**src/rtl/discus_loader_pkg.sv**
```systemverilog
// Shared types and constants for the discus snoop-port loader.
package discus_loader_pkg;

  localparam int unsigned BYTE_W   = 8;
  localparam int unsigned LEN_BITS = 6;
  localparam int unsigned CNT_W    = LEN_BITS + 1;

  typedef enum logic [1:0] {
    OP_NOP   = 2'b00,
    OP_WRMEM = 2'b01,
    OP_WRPRG = 2'b10,
    OP_RDMEM = 2'b11
  } op_e;

  typedef enum logic [2:0] {
    CMD   = 3'd0,
    ADDR  = 3'd1,
    WDATA = 3'd2,
    RADDR = 3'd3,
    RDATA = 3'd4,
    ROUT  = 3'd5
  } state_e;

  // Command byte layout: opcode in the top two bits, burst length minus one below.
  typedef struct packed {
    op_e                 op;
    logic [LEN_BITS-1:0] len_m1;
  } cmd_t;

  // Burst length 1..64 from the encoded length field.
  function automatic logic [CNT_W-1:0] burst_len(input logic [LEN_BITS-1:0] len_m1);
    return CNT_W'(len_m1) + CNT_W'(1);
  endfunction

endpackage

```
**src/rtl/discus_loader_if.sv**
```systemverilog
// Host byte stream, readback stream and discus snoop port bundled together.
interface discus_loader_if;
  import discus_loader_pkg::*;

  logic [BYTE_W-1:0] in_data;
  logic              in_valid;
  logic              in_ready;
  logic [BYTE_W-1:0] out_data;
  logic              out_valid;
  logic              out_ready;
  logic [BYTE_W-1:0] snoopa;
  logic [BYTE_W-1:0] snoopd;
  logic              snoopm;
  logic              snoopp;
  logic [BYTE_W-1:0] snoopq;

  // Loader side: consumes host bytes, produces readback and snoop traffic.
  modport slave (
    input  in_data, in_valid, out_ready, snoopq,
    output in_ready, out_data, out_valid, snoopa, snoopd, snoopm, snoopp
  );

  // Environment side: host link plus the discus memories.
  modport master (
    output in_data, in_valid, out_ready, snoopq,
    input  in_ready, out_data, out_valid, snoopa, snoopd, snoopm, snoopp
  );

endinterface

```
**src/rtl/discus_loader_wdog.sv**
```systemverilog
// Idle-cycle watchdog: counts cycles without host input, flags expiry.
module discus_loader_wdog #(
  parameter int unsigned TIMEOUT = 4096,
  parameter int unsigned TO_W    = 13
) (
  input  logic clk,
  input  logic rst_n,
  input  logic inc_i,
  input  logic clr_i,
  output logic expire_o
);

  logic [TO_W-1:0] cnt_q, cnt_d;

  // Clear wins over increment so a state change always restarts the count.
  always_comb begin
    cnt_d = cnt_q;
    if (clr_i) begin
      cnt_d = '0;
    end else if (inc_i) begin
      cnt_d = cnt_q + TO_W'(1);
    end
  end

  // Counter register.
  always_ff @(posedge clk or negedge rst_n) begin
    if (!rst_n) begin
      cnt_q <= '0;
    end else begin
      cnt_q <= cnt_d;
    end
  end

  // Fires on the TIMEOUT-th consecutive idle cycle.
  assign expire_o = inc_i && (cnt_q == TO_W'(TIMEOUT - 1));

endmodule

```
**src/rtl/discus_loader.sv**
```systemverilog
// Host command sequencer driving the discus snoop port for burst load and dump.
module discus_loader
  import discus_loader_pkg::*;
#(
  parameter int unsigned TIMEOUT = 4096,
  parameter int unsigned TO_W    = 13
) (
  input  logic             clk,
  input  logic             rst_n,
  discus_loader_if.slave   bus,
  output logic             busy,
  output logic             err,
  input  logic             err_clr
);

  state_e             state_q, state_d;
  op_e                op_q, op_d;
  logic [BYTE_W-1:0]  addr_q, addr_d;
  logic [CNT_W-1:0]   cnt_q, cnt_d;
  logic [BYTE_W-1:0]  snoopa_q, snoopa_d;
  logic [BYTE_W-1:0]  snoopd_q, snoopd_d;
  logic               snoopm_q, snoopm_d;
  logic               snoopp_q, snoopp_d;
  logic [BYTE_W-1:0]  out_data_q, out_data_d;
  logic               out_valid_q, out_valid_d;
  logic               err_q, err_d;

  cmd_t               cmd_c;
  logic               in_ready_c;
  logic               accept_c;
  logic               last_c;
  logic               wdog_inc_c;
  logic               wdog_clr_c;
  logic               expire_c;

  assign cmd_c      = cmd_t'(bus.in_data);
  assign in_ready_c = rst_n && ((state_q == CMD) || (state_q == ADDR) || (state_q == WDATA));
  assign accept_c   = bus.in_valid && in_ready_c;
  assign last_c     = (cnt_q == CNT_W'(1));

  // Watchdog only runs while a command is waiting on host bytes.
  assign wdog_inc_c = ((state_q == ADDR) || (state_q == WDATA)) && !bus.in_valid;
  assign wdog_clr_c = accept_c || (state_d != state_q);

  discus_loader_wdog #(
    .TIMEOUT (TIMEOUT),
    .TO_W    (TO_W)
  ) u_wdog (
    .clk      (clk),
    .rst_n    (rst_n),
    .inc_i    (wdog_inc_c),
    .clr_i    (wdog_clr_c),
    .expire_o (expire_c)
  );

  // State register.
  always_ff @(posedge clk or negedge rst_n) begin
    if (!rst_n) begin
      state_q <= CMD;
    end else begin
      state_q <= state_d;
    end
  end

  // Next-state logic.
  always_comb begin
    state_d = state_q;
    unique case (state_q)
      CMD: begin
        if (accept_c && (cmd_c.op != OP_NOP)) state_d = ADDR;
      end
      ADDR: begin
        if (expire_c) begin
          state_d = CMD;
        end else if (accept_c) begin
          if (op_q == OP_RDMEM) state_d = RADDR;
          else                  state_d = WDATA;
        end
      end
      WDATA: begin
        if (expire_c || (accept_c && last_c)) state_d = CMD;
      end
      RADDR: state_d = RDATA;
      RDATA: state_d = ROUT;
      ROUT: begin
        if (bus.out_ready) begin
          if (last_c) state_d = CMD;
          else        state_d = RADDR;
        end
      end
      default: state_d = CMD;
    endcase
  end

  // Datapath and output next values; strobes default low every cycle.
  always_comb begin
    op_d        = op_q;
    addr_d      = addr_q;
    cnt_d       = cnt_q;
    snoopa_d    = snoopa_q;
    snoopd_d    = snoopd_q;
    snoopm_d    = 1'b0;
    snoopp_d    = 1'b0;
    out_data_d  = out_data_q;
    out_valid_d = out_valid_q;
    unique case (state_q)
      CMD: begin
        if (accept_c) begin
          op_d  = cmd_c.op;
          cnt_d = burst_len(cmd_c.len_m1);
        end
      end
      ADDR: begin
        if (accept_c) addr_d = bus.in_data;
      end
      WDATA: begin
        if (accept_c) begin
          snoopa_d = addr_q;
          snoopd_d = bus.in_data;
          snoopm_d = (op_q == OP_WRMEM);
          snoopp_d = (op_q == OP_WRPRG);
          addr_d   = addr_q + BYTE_W'(1);
          cnt_d    = cnt_q - CNT_W'(1);
        end
      end
      RADDR: snoopa_d = addr_q;
      RDATA: begin
        out_data_d  = bus.snoopq;
        out_valid_d = 1'b1;
      end
      ROUT: begin
        if (bus.out_ready) begin
          out_valid_d = 1'b0;
          addr_d      = addr_q + BYTE_W'(1);
          cnt_d       = cnt_q - CNT_W'(1);
        end
      end
      default: ;
    endcase
    // An abort in the same cycle as a clear leaves the flag set.
    if (expire_c)     err_d = 1'b1;
    else if (err_clr) err_d = 1'b0;
    else              err_d = err_q;
  end

  // Datapath and output registers.
  always_ff @(posedge clk or negedge rst_n) begin
    if (!rst_n) begin
      op_q        <= OP_NOP;
      addr_q      <= '0;
      cnt_q       <= '0;
      snoopa_q    <= '0;
      snoopd_q    <= '0;
      snoopm_q    <= 1'b0;
      snoopp_q    <= 1'b0;
      out_data_q  <= '0;
      out_valid_q <= 1'b0;
      err_q       <= 1'b0;
    end else begin
      op_q        <= op_d;
      addr_q      <= addr_d;
      cnt_q       <= cnt_d;
      snoopa_q    <= snoopa_d;
      snoopd_q    <= snoopd_d;
      snoopm_q    <= snoopm_d;
      snoopp_q    <= snoopp_d;
      out_data_q  <= out_data_d;
      out_valid_q <= out_valid_d;
      err_q       <= err_d;
    end
  end

  assign bus.in_ready  = in_ready_c;
  assign bus.out_data  = out_data_q;
  assign bus.out_valid = out_valid_q;
  assign bus.snoopa    = snoopa_q;
  assign bus.snoopd    = snoopd_q;
  assign bus.snoopm    = snoopm_q;
  assign bus.snoopp    = snoopp_q;
  assign busy          = (state_q != CMD);
  assign err           = err_q;

endmodule

```
**src/flat_wrapper.sv**
```systemverilog
// flat-port wrapper written by rule: the top's interface ports become plain ports
module discus_loader_flat import discus_loader_pkg::*;
#(
  parameter int unsigned TIMEOUT = 4096,
  parameter int unsigned TO_W    = 13
)
  (clk, rst_n, busy, err, err_clr, bus_in_data, bus_in_valid, bus_out_ready, bus_snoopq, bus_in_ready, bus_out_data, bus_out_valid, bus_snoopa, bus_snoopd, bus_snoopm, bus_snoopp);
  discus_loader_if bus_i ();
  input  logic clk;
  input  logic rst_n;
  output logic busy;
  output logic err;
  input  logic err_clr;
  input wire logic [$bits(bus_i.in_data)-1:0] bus_in_data;
  input wire logic [$bits(bus_i.in_valid)-1:0] bus_in_valid;
  input wire logic [$bits(bus_i.out_ready)-1:0] bus_out_ready;
  input wire logic [$bits(bus_i.snoopq)-1:0] bus_snoopq;
  output wire logic [$bits(bus_i.in_ready)-1:0] bus_in_ready;
  output wire logic [$bits(bus_i.out_data)-1:0] bus_out_data;
  output wire logic [$bits(bus_i.out_valid)-1:0] bus_out_valid;
  output wire logic [$bits(bus_i.snoopa)-1:0] bus_snoopa;
  output wire logic [$bits(bus_i.snoopd)-1:0] bus_snoopd;
  output wire logic [$bits(bus_i.snoopm)-1:0] bus_snoopm;
  output wire logic [$bits(bus_i.snoopp)-1:0] bus_snoopp;
  assign bus_i.in_data = bus_in_data;
  assign bus_i.in_valid = bus_in_valid;
  assign bus_i.out_ready = bus_out_ready;
  assign bus_i.snoopq = bus_snoopq;
  assign bus_in_ready = bus_i.in_ready;
  assign bus_out_data = bus_i.out_data;
  assign bus_out_valid = bus_i.out_valid;
  assign bus_snoopa = bus_i.snoopa;
  assign bus_snoopd = bus_i.snoopd;
  assign bus_snoopm = bus_i.snoopm;
  assign bus_snoopp = bus_i.snoopp;
  discus_loader #(.TIMEOUT(TIMEOUT), .TO_W(TO_W)) u_core (.clk(clk), .rst_n(rst_n), .bus(bus_i), .busy(busy), .err(err), .err_clr(err_clr));
endmodule
```
**config.mk**
```make
export PLATFORM = asap7
export DESIGN_NAME = discus_loader_flat
export DESIGN_NICKNAME = d
export VERILOG_FILES = /design/src/rtl/discus_loader_pkg.sv /design/src/rtl/discus_loader_if.sv /design/src/rtl/discus_loader_wdog.sv /design/src/rtl/discus_loader.sv /design/src/flat_wrapper.sv
export SDC_FILE = /design/constraint.sdc
export NUM_CORES = 1
export LEC_CHECK = 0
export BUFFER_PORTS_ARGS = -buffer_cell BUFx3_ASAP7_75t_R
export CAP_MARGIN = 20
export CORE_UTILIZATION = 58
export CORNER = BC
export CTS_BUF_LIST = BUFx4_ASAP7_75t_R BUFx8_ASAP7_75t_R BUFx16f_ASAP7_75t_R
export DETAILED_ROUTE_END_ITERATION = 10
export GPL_TIMING_DRIVEN = 0
export HOLD_SLACK_MARGIN = 8.0
export PLACE_DENSITY_LB_ADDON = 0.2
export SLEW_MARGIN = 10
export SYNTH_ARGS = -nofsm -noshare
export SYNTH_HDL_FRONTEND = slang
export SYNTH_SLANG_ARGS = --single-unit
```
**constraint.sdc**
```tcl
# times in ps, capacitances in fF
create_clock -name clk -period 249 [get_ports clk]
set_input_delay 49.8 -clock clk [delete_from_list [all_inputs] [get_ports clk]]
set_output_delay 49.8 -clock clk [all_outputs]
set_load 10 [all_outputs]
```
==> results.toml, run 1 <==
[sta]
hold_viol = 0
slew_viol_final = 0
worst_pin_slew_ps = 106
hold_slack_ps = 10.5
finalCritPeriodShare_pct = 98.2
period_needed_ps = 245
setup_violations = 0
finalWorstSetupSlack_ps = 4.46
clock.fmax_ghz = 4.09
relSlewSlack_pct = 66.8
fin_skew_ps = 3.71

[floorplanning]
die_y_um = 11.2
rows = 33
dieArea_um2 = 125
initial_utilization_pct = 60.0
coreArea_um2 = 81.3
io_pins = 51
die_w_um = 11.2

[critical_path]
cp-end-kind = "register"
worstSetupStartpointType = "register"
crit_chain = "BUFx6f, INVx1, AND3x1, OA21x2, AO211x2, OA21x2, BUFx6f, AND4x2"
crit_path_top_delay_cell = "DFFASRHQNx1"
arrival_ps = 278
worstPathMaxFanout = 10
max_stage_delay_ps = 58
crit_buf_inv = 3
critPathTopFamily = "compound AO/OA/AOI/OAI gates"
cp_data_required_time_ps = 282
crit_type = "reg -> reg"

[run_status]
status = "complete, no violations"

[detailed_routing]
highest_layer = "M5"
m2Wirelength_um = 305
wl_m3_um = 474
first_pass_iters = 6
drcViolationCount = 0
drt-initial-drc-count = 125
wl_m4_um = 83
via_per_inst = 6.68
routedWlPerCell_um = 1.71
ant_nets = 0
wl_um = 905
route.vias.total = 3535

[logic_synthesis]
yosysSeqAreaShare_pct = 47.4
synth_fa_ha_area_share_pct = 0
syn-cell-area_um2 = 48.8
synth_area_leaders = "DFFASRHQNx1 (47%), AO21x1 (5.9%), AND3x1 (4.3%)"
synth-seq-cells = 61
netlist_instances = 334
yosys_warnings = 1
synth_simple_gate_area_share_pct = 22.3
async_flop_share_pct = 100
synth_comb_area_leader = "simple AND/OR/NAND/NOR gates"
yosysTopAreaCellShare_pct = 47.4
avgSynthCellArea_um2 = 0.146
synth.lib_cells_used.distinct = 33
synthFlopType = "DFFASRHQNx1"
synth_xor_area_share_pct = 3.64
synth_top_area_cell = "DFFASRHQNx1"
synth_compound_area_share_pct = 19.7

[pwr]
internal_power_mw = 1.05
p_per_area_mw_per_mm2 = 32900
seqPwrFrac_pct = 31.7
clock_power_share_pct = 13.9
p_sw_uw = 915
switching_share_pct = 46.5
p_comb_share_pct = 54.4
leakagePower_nw = 30.5
peakVddDrop_uv = 9100

[placement]
portBuffers = 50
hpwl_um = 653
placed_area_um2 = 57.7
place.gp.congestion = 0.546
pre_cts_slack_ps = -52.2

[clock_network]
path_clk_slew_ps = 19
cts_buffer_depth = 2
cts_num_sinks = 61
numCtsBuffers = 9
cts_tree = "done"
insertion_delay_ps = 47
cts_max_level = 3
cts_root_buf = "BUFx4"

[layout]
nets = 479
antennaDiodeCount = 0
n_fill_cell = 451
syn2layout_area_growth_pct = 22.6
drive_gt1_share_pct = 32.6
fin_util_pct = 73.6
design_area_um2 = 59.8

[global_route]
grt_max_degree = 67
grt_pass1_wl_um = 1510
track_usage_pct = 9.35
grt_pass1_vias = 3380
grt_overflow = 0

[job]
maxCapViolCount = 0

[min_path]
worstHoldPathType = "in -> async"
-- final cells by class --
type                    count  area, um^2  area share, %
plain buffers              16        1.53           2.56
clock buffers              11        1.20           2.00
clock inverters             5       0.423          0.707
inverters                  41        1.79           3.00
multi-input cells         214        22.4           37.5
flip-flops and latches     61        23.1           38.7
well taps                  66        1.92           3.22
tie cells                  61        2.67           4.46
repair buffers             54        4.74           7.92
-- placed cells by master, fill, tap and decap left out, types with 2 or more instances in the layout --
cell / synthesis / final
OAI22x1: 5 / 5
AND3x2: 4 / 4
BUFx4: 0 / 10
AOI21x1: 2 / 2
XOR2x2: 5 / 5
DFFASRHQNx1: 61 / 61
AND4x1: 2 / 2
AOI22x1: 10 / 10
OR4x1: 6 / 6
AO21x1: 33 / 33
BUFx6f: 5 / 5
BUFx3: 0 / 52
BUFx2: 12 / 12
OA21x2: 17 / 17
TIEHIx1: 1 / 61
AND2x2: 8 / 8
INVx1: 41 / 41
INVx4: 0 / 3
NOR2x1: 12 / 12
OR2x2: 10 / 10
XNOR2x2: 5 / 5
AND4x2: 9 / 9
OR3x1: 9 / 9
AND3x1: 24 / 24
OR5x1: 3 / 3
OAI21x1: 15 / 15
OA211x2: 2 / 2
NAND2x1: 24 / 24
-- cell families (layout without fill, tap and decap cells) --
logic type                after synthesis  in the layout
xor gates and xnor gates               11             11
other                                   1             61
DFF                                    61             61
AOI/OAI and AO/OA                      87             87
and+or+nand+nor                       116            116
buffers and inverters                  58            127
-- stage by stage --
| stage | TNS, ps | power [mW] | std cells |
|---|---|---|---|
| finish | 0 | 1.97 | 529 |
| global route | -0.234 | 2.02 | 529 |
| CTS | 0 | 1.96 | 526 |
| detailed placement | -963 | 1.70 | 510 |
| global placement | -887 | 1.68 | 510 |
| floorplan | 0 | 1.48 | 394 |
-- cell usage after synthesis (2+ instances only) --
cell         count
BUFx2           12
OR3x1            9
XNOR2x2          5
NAND2x1         24
OR2x2           10
OAI22x1          5
AND2x2           8
INVx1           41
OA21x2          17
AND5x1           2
OR4x1            6
AND4x2           9
OAI21x1         15
AO21x1          33
AND3x1          24
AOI21x1          2
AND3x2           4
BUFx6f           5
DFFASRHQNx1     61
AOI22x1         10
AND4x1           2
NOR2x1          12
OR5x1            3
XOR2x2           5
OA211x2          2
-- path summary, 6_finish.rpt --
path | start | endpoint | slack, ps | depth (start not counted)
worst max-delay path | u_core.state_q[0] | u_core.u_wdog.cnt_q[10] | 4 | 8
worst max register to register | u_core.state_q[0] | u_core.u_wdog.cnt_q[10] | 4 | 8
max in group asynchronous | rst_n | u_core.u_wdog.cnt_q[1] | 206 | 1
worst min-delay path | rst_n | u_core.bus.snoopa[3] | 11 | 1
worst min register to register | u_core.err | u_core.err | 38 | 1
min in group clk | bus_snoopq[3] | u_core.bus.out_data[3] | 14 | 2
-- power by group through the flow --
stage / logic (mW) / registers, mW / clock network [mW]
5_1_grt: 1.10 / 0.630 / 0.287
2_1_floorplan: 0.865 / 0.618 / 0
3_5_place_dp: 1.06 / 0.631 / 0
3_3_place_gp: 1.05 / 0.628 / 0
4_1_cts: 1.07 / 0.623 / 0.275
6_report: 1.07 / 0.623 / 0.274
-- sequential cells by signal, summed over array words and instances, names as in the netlist, 2 cells and up --
name,flops
u_core.addr_q,8
u_core.bus.out_data,8
u_core.bus.snoopa,8
u_core.bus.snoopd,8
u_core.cnt_q,7
u_core.op_q,2
u_core.state_q,3
u_core.u_wdog.cnt_q,13
-- timing repair --
action / 4_1_cts / 5_1_grt
endpoints found under the hold margin: 1 / 0
resized for setup: 1 / 3
setup buffers: 0 / 3
endpoints found under the setup margin: 12 / 10
hold buffers: 1 / 0
-- metal layers --
| metal | global-route usage (%) | vias to the layer above |
|---|---|---|
| M5 | 4.05 | 0 |
| M3 | 19.7 | 215 |
| M2 | 19.5 | 1943 |
| M4 | 2.56 | 49 |
| M1 | - | 1328 |
| M7 | 0 | - |
| M6 | 0 | 0 |
Power figures use the tool's default switching activity.
==> run 2, diff against run 1 <==
--- a/config.mk
+++ b/config.mk
@@ -13,5 +13,4 @@
 export DETAILED_ROUTE_END_ITERATION = 10
 export GPL_TIMING_DRIVEN = 0
-export HOLD_SLACK_MARGIN = 8.0
 export PLACE_DENSITY_LB_ADDON = 0.2
 export SLEW_MARGIN = 10
==> constraint.sdc (replaced) <==
# times in ps, capacitances in fF
create_clock -name clk -period 249 [get_ports clk]
set_input_delay 49.8 -clock clk [delete_from_list [all_inputs] [get_ports clk]]
set_output_delay 49.8 -clock clk [all_outputs]
set_load 5 [all_outputs]
==> run 2 against run 1 <==
Against the previous run:
- non-clock buffer count decreased by 1
- die area did not move
- wire length down 0.44%
- global-route usage barely moved
- critical path depth stayed put
- critical endpoint is now u_core.u_wdog.cnt_q[9]
==> results.toml, run 2 (synthesis results as in run 1) <==
[run_status]
status = "complete, no violations"

[clock_network]
insertion_delay_ps = 47
numCtsBuffers = 9
cts_num_sinks = 61
cts_max_level = 3
cts_buffer_depth = 2
cts_root_buf = "BUFx4"
ctsHoldBuffers = 0
path_clk_slew_ps = 16
cts_tree = "done"

[detailed_routing]
drt-initial-drc-count = 108
first_pass_iters = 6
route.vias.total = 3521
via_per_inst = 6.67
routedWlPerCell_um = 1.71
drcViolationCount = 0
ant_nets = 0
wl_um = 901

[layout]
fin_util_pct = 73.3
antennaDiodeCount = 0
final_cells = 528
regMostFlops = "u_core.u_wdog.cnt_q"
syn2layout_area_growth_pct = 22.0
nets = 478
drive_gt1_share_pct = 32.3
n_fill_cell = 451
largest_register_ffs = 13
multi_input_area_um2 = 22.2
mostFrequentLayoutCells = "DFFASRHQNx1 (61), TIEHIx1 (61), BUFx3 (52)"
design_area_um2 = 59.6
seqCellArea_um2 = 23.1

[floorplanning]
dieArea_um2 = 125
coreArea_um2 = 81.3
die_w_um = 11.2
io_pins = 51
die_y_um = 11.2
rows = 33
initial_utilization_pct = 60.0

[sta]
period_needed_ps = 243
hold_slack_ps = 7.16
worst_pin_slew_ps = 103
slew_viol_final = 0
rsz0062_at_grt = "false"
hold_viol = 0
relSlewSlack_pct = 67.8
setup_violations = 0
finalCritPeriodShare_pct = 97.4
fin_skew_ps = 3.58
clock.fmax_ghz = 4.12

[critical_path]
cp_data_required_time_ps = 282
reg2reg_to = "u_core.u_wdog.cnt_q[9]"
max_stage_delay_ps = 44
reg2regPathDepth = 8
worstSetupStartpointType = "register"
arrival_ps = 276
rr_startpoint = "u_core.state_q[1]"
cpMostUsedCell = "BUFx6f"
reg2reg_setup_slack_ps = 6
crit_path_top_delay_cell = "DFFASRHQNx1"
worstPathMaxFanout = 10
crit_chain = "BUFx6f, XNOR2x1, OR5x1, BUFx6f, OR4x1, OR2x2, XOR2x2, AND3x2"
crit_type = "reg -> reg"
cp-end-kind = "register"

[pwr]
fin_total_pwr_mw = 1.82
peakVddDrop_uv = 8140
leakagePower_nw = 30.4
p_per_area_mw_per_mm2 = 30500

[global_route]
grt_pass1_wl_um = 1510
track_usage_pct = 9.33
grt_overflow = 0
grt_max_degree = 67
grt_pass1_vias = 3374

[job]
maxCapViolCount = 0

[placement]
placed_area_um2 = 57.7
hpwl_um = 653
place_inst = 510
place.gp.congestion = 0.546
portBuffers = 50

[min_path]
min_path_cells = 2
whs_endpoint = "u_core.err"
worstHoldPathType = "in -> reg"
hold_start = "err_clr"
[run 2: per-layer routing]
metal | GRT usage, % | routed length, um
M2 | 19.5 | 308
M4 | 2.60 | 77
M3 | 19.7 | 475
M5 | 3.91 | 40
M6 | 0 | 0
M7 | 0 | 0
[run 2: worst max path at each step]
stage / start / end / slack, ps / cells after the start
final: u_core.state_q[1] / u_core.u_wdog.cnt_q[9] / 6 / 8
after global routing: u_core.state_q[2] / u_core.u_wdog.cnt_q[4] / 0.002 / 8
after CTS: rst_n / u_core.u_wdog.cnt_q[4] / 3 / 8
after detailed placement: rst_n / u_core.u_wdog.cnt_q[4] / -52 / 8
after global placement: rst_n / u_core.u_wdog.cnt_q[4] / -50 / 8
after floorplan: u_core.u_wdog.cnt_q[0] / u_core.u_wdog.cnt_q[9] / 13 / 7
[run 2: layout make-up]
cell class | count | share of cell area (%)
tie | 61 | 4.48
timing repair buffer | 53 | 7.83
tap | 66 | 3.23
multi-input combinational | 214 | 37.3
inverter | 41 | 3.01
buffer | 16 | 2.57
clock inverter | 5 | 0.710
sequential | 61 | 38.8
clock buffer | 11 | 2.01
[run 2: stage by stage]
stage	worst slack, ps	setup TNS, ps
2_1_floorplan	12.5	0
3_3_place_gp	-49.5	-887
3_5_place_dp	-52.2	-963
4_1_cts	3.42	0
5_1_grt	0.00236	0
6_report	6.41	0
[run 2: power by group]
| part | switching, mW | internal [mW] | leakage, nW | total (mW) |
|---|---|---|---|---|
| registers | 0.110 | 0.512 | 6.84 | 0.622 |
| logic | 0.510 | 0.410 | 22.4 | 0.920 |
| clock network | 0.149 | 0.125 | 1.22 | 0.274 |
[run 2: timing repair]
item,4_1_cts,5_1_grt
endpoints found under the setup margin,12,10
pin swaps,0,0
resized for setup,1,2
gates cloned,0,0
setup buffers,0,3
[run 2: worst max-delay path: cells and delay by family (launching register included)]
family	cells	cell delay, ps
flip-flops	1	44
XOR/XNOR	2	42
buffers and inverters	2	36
AND/OR/NAND/NOR	4	107
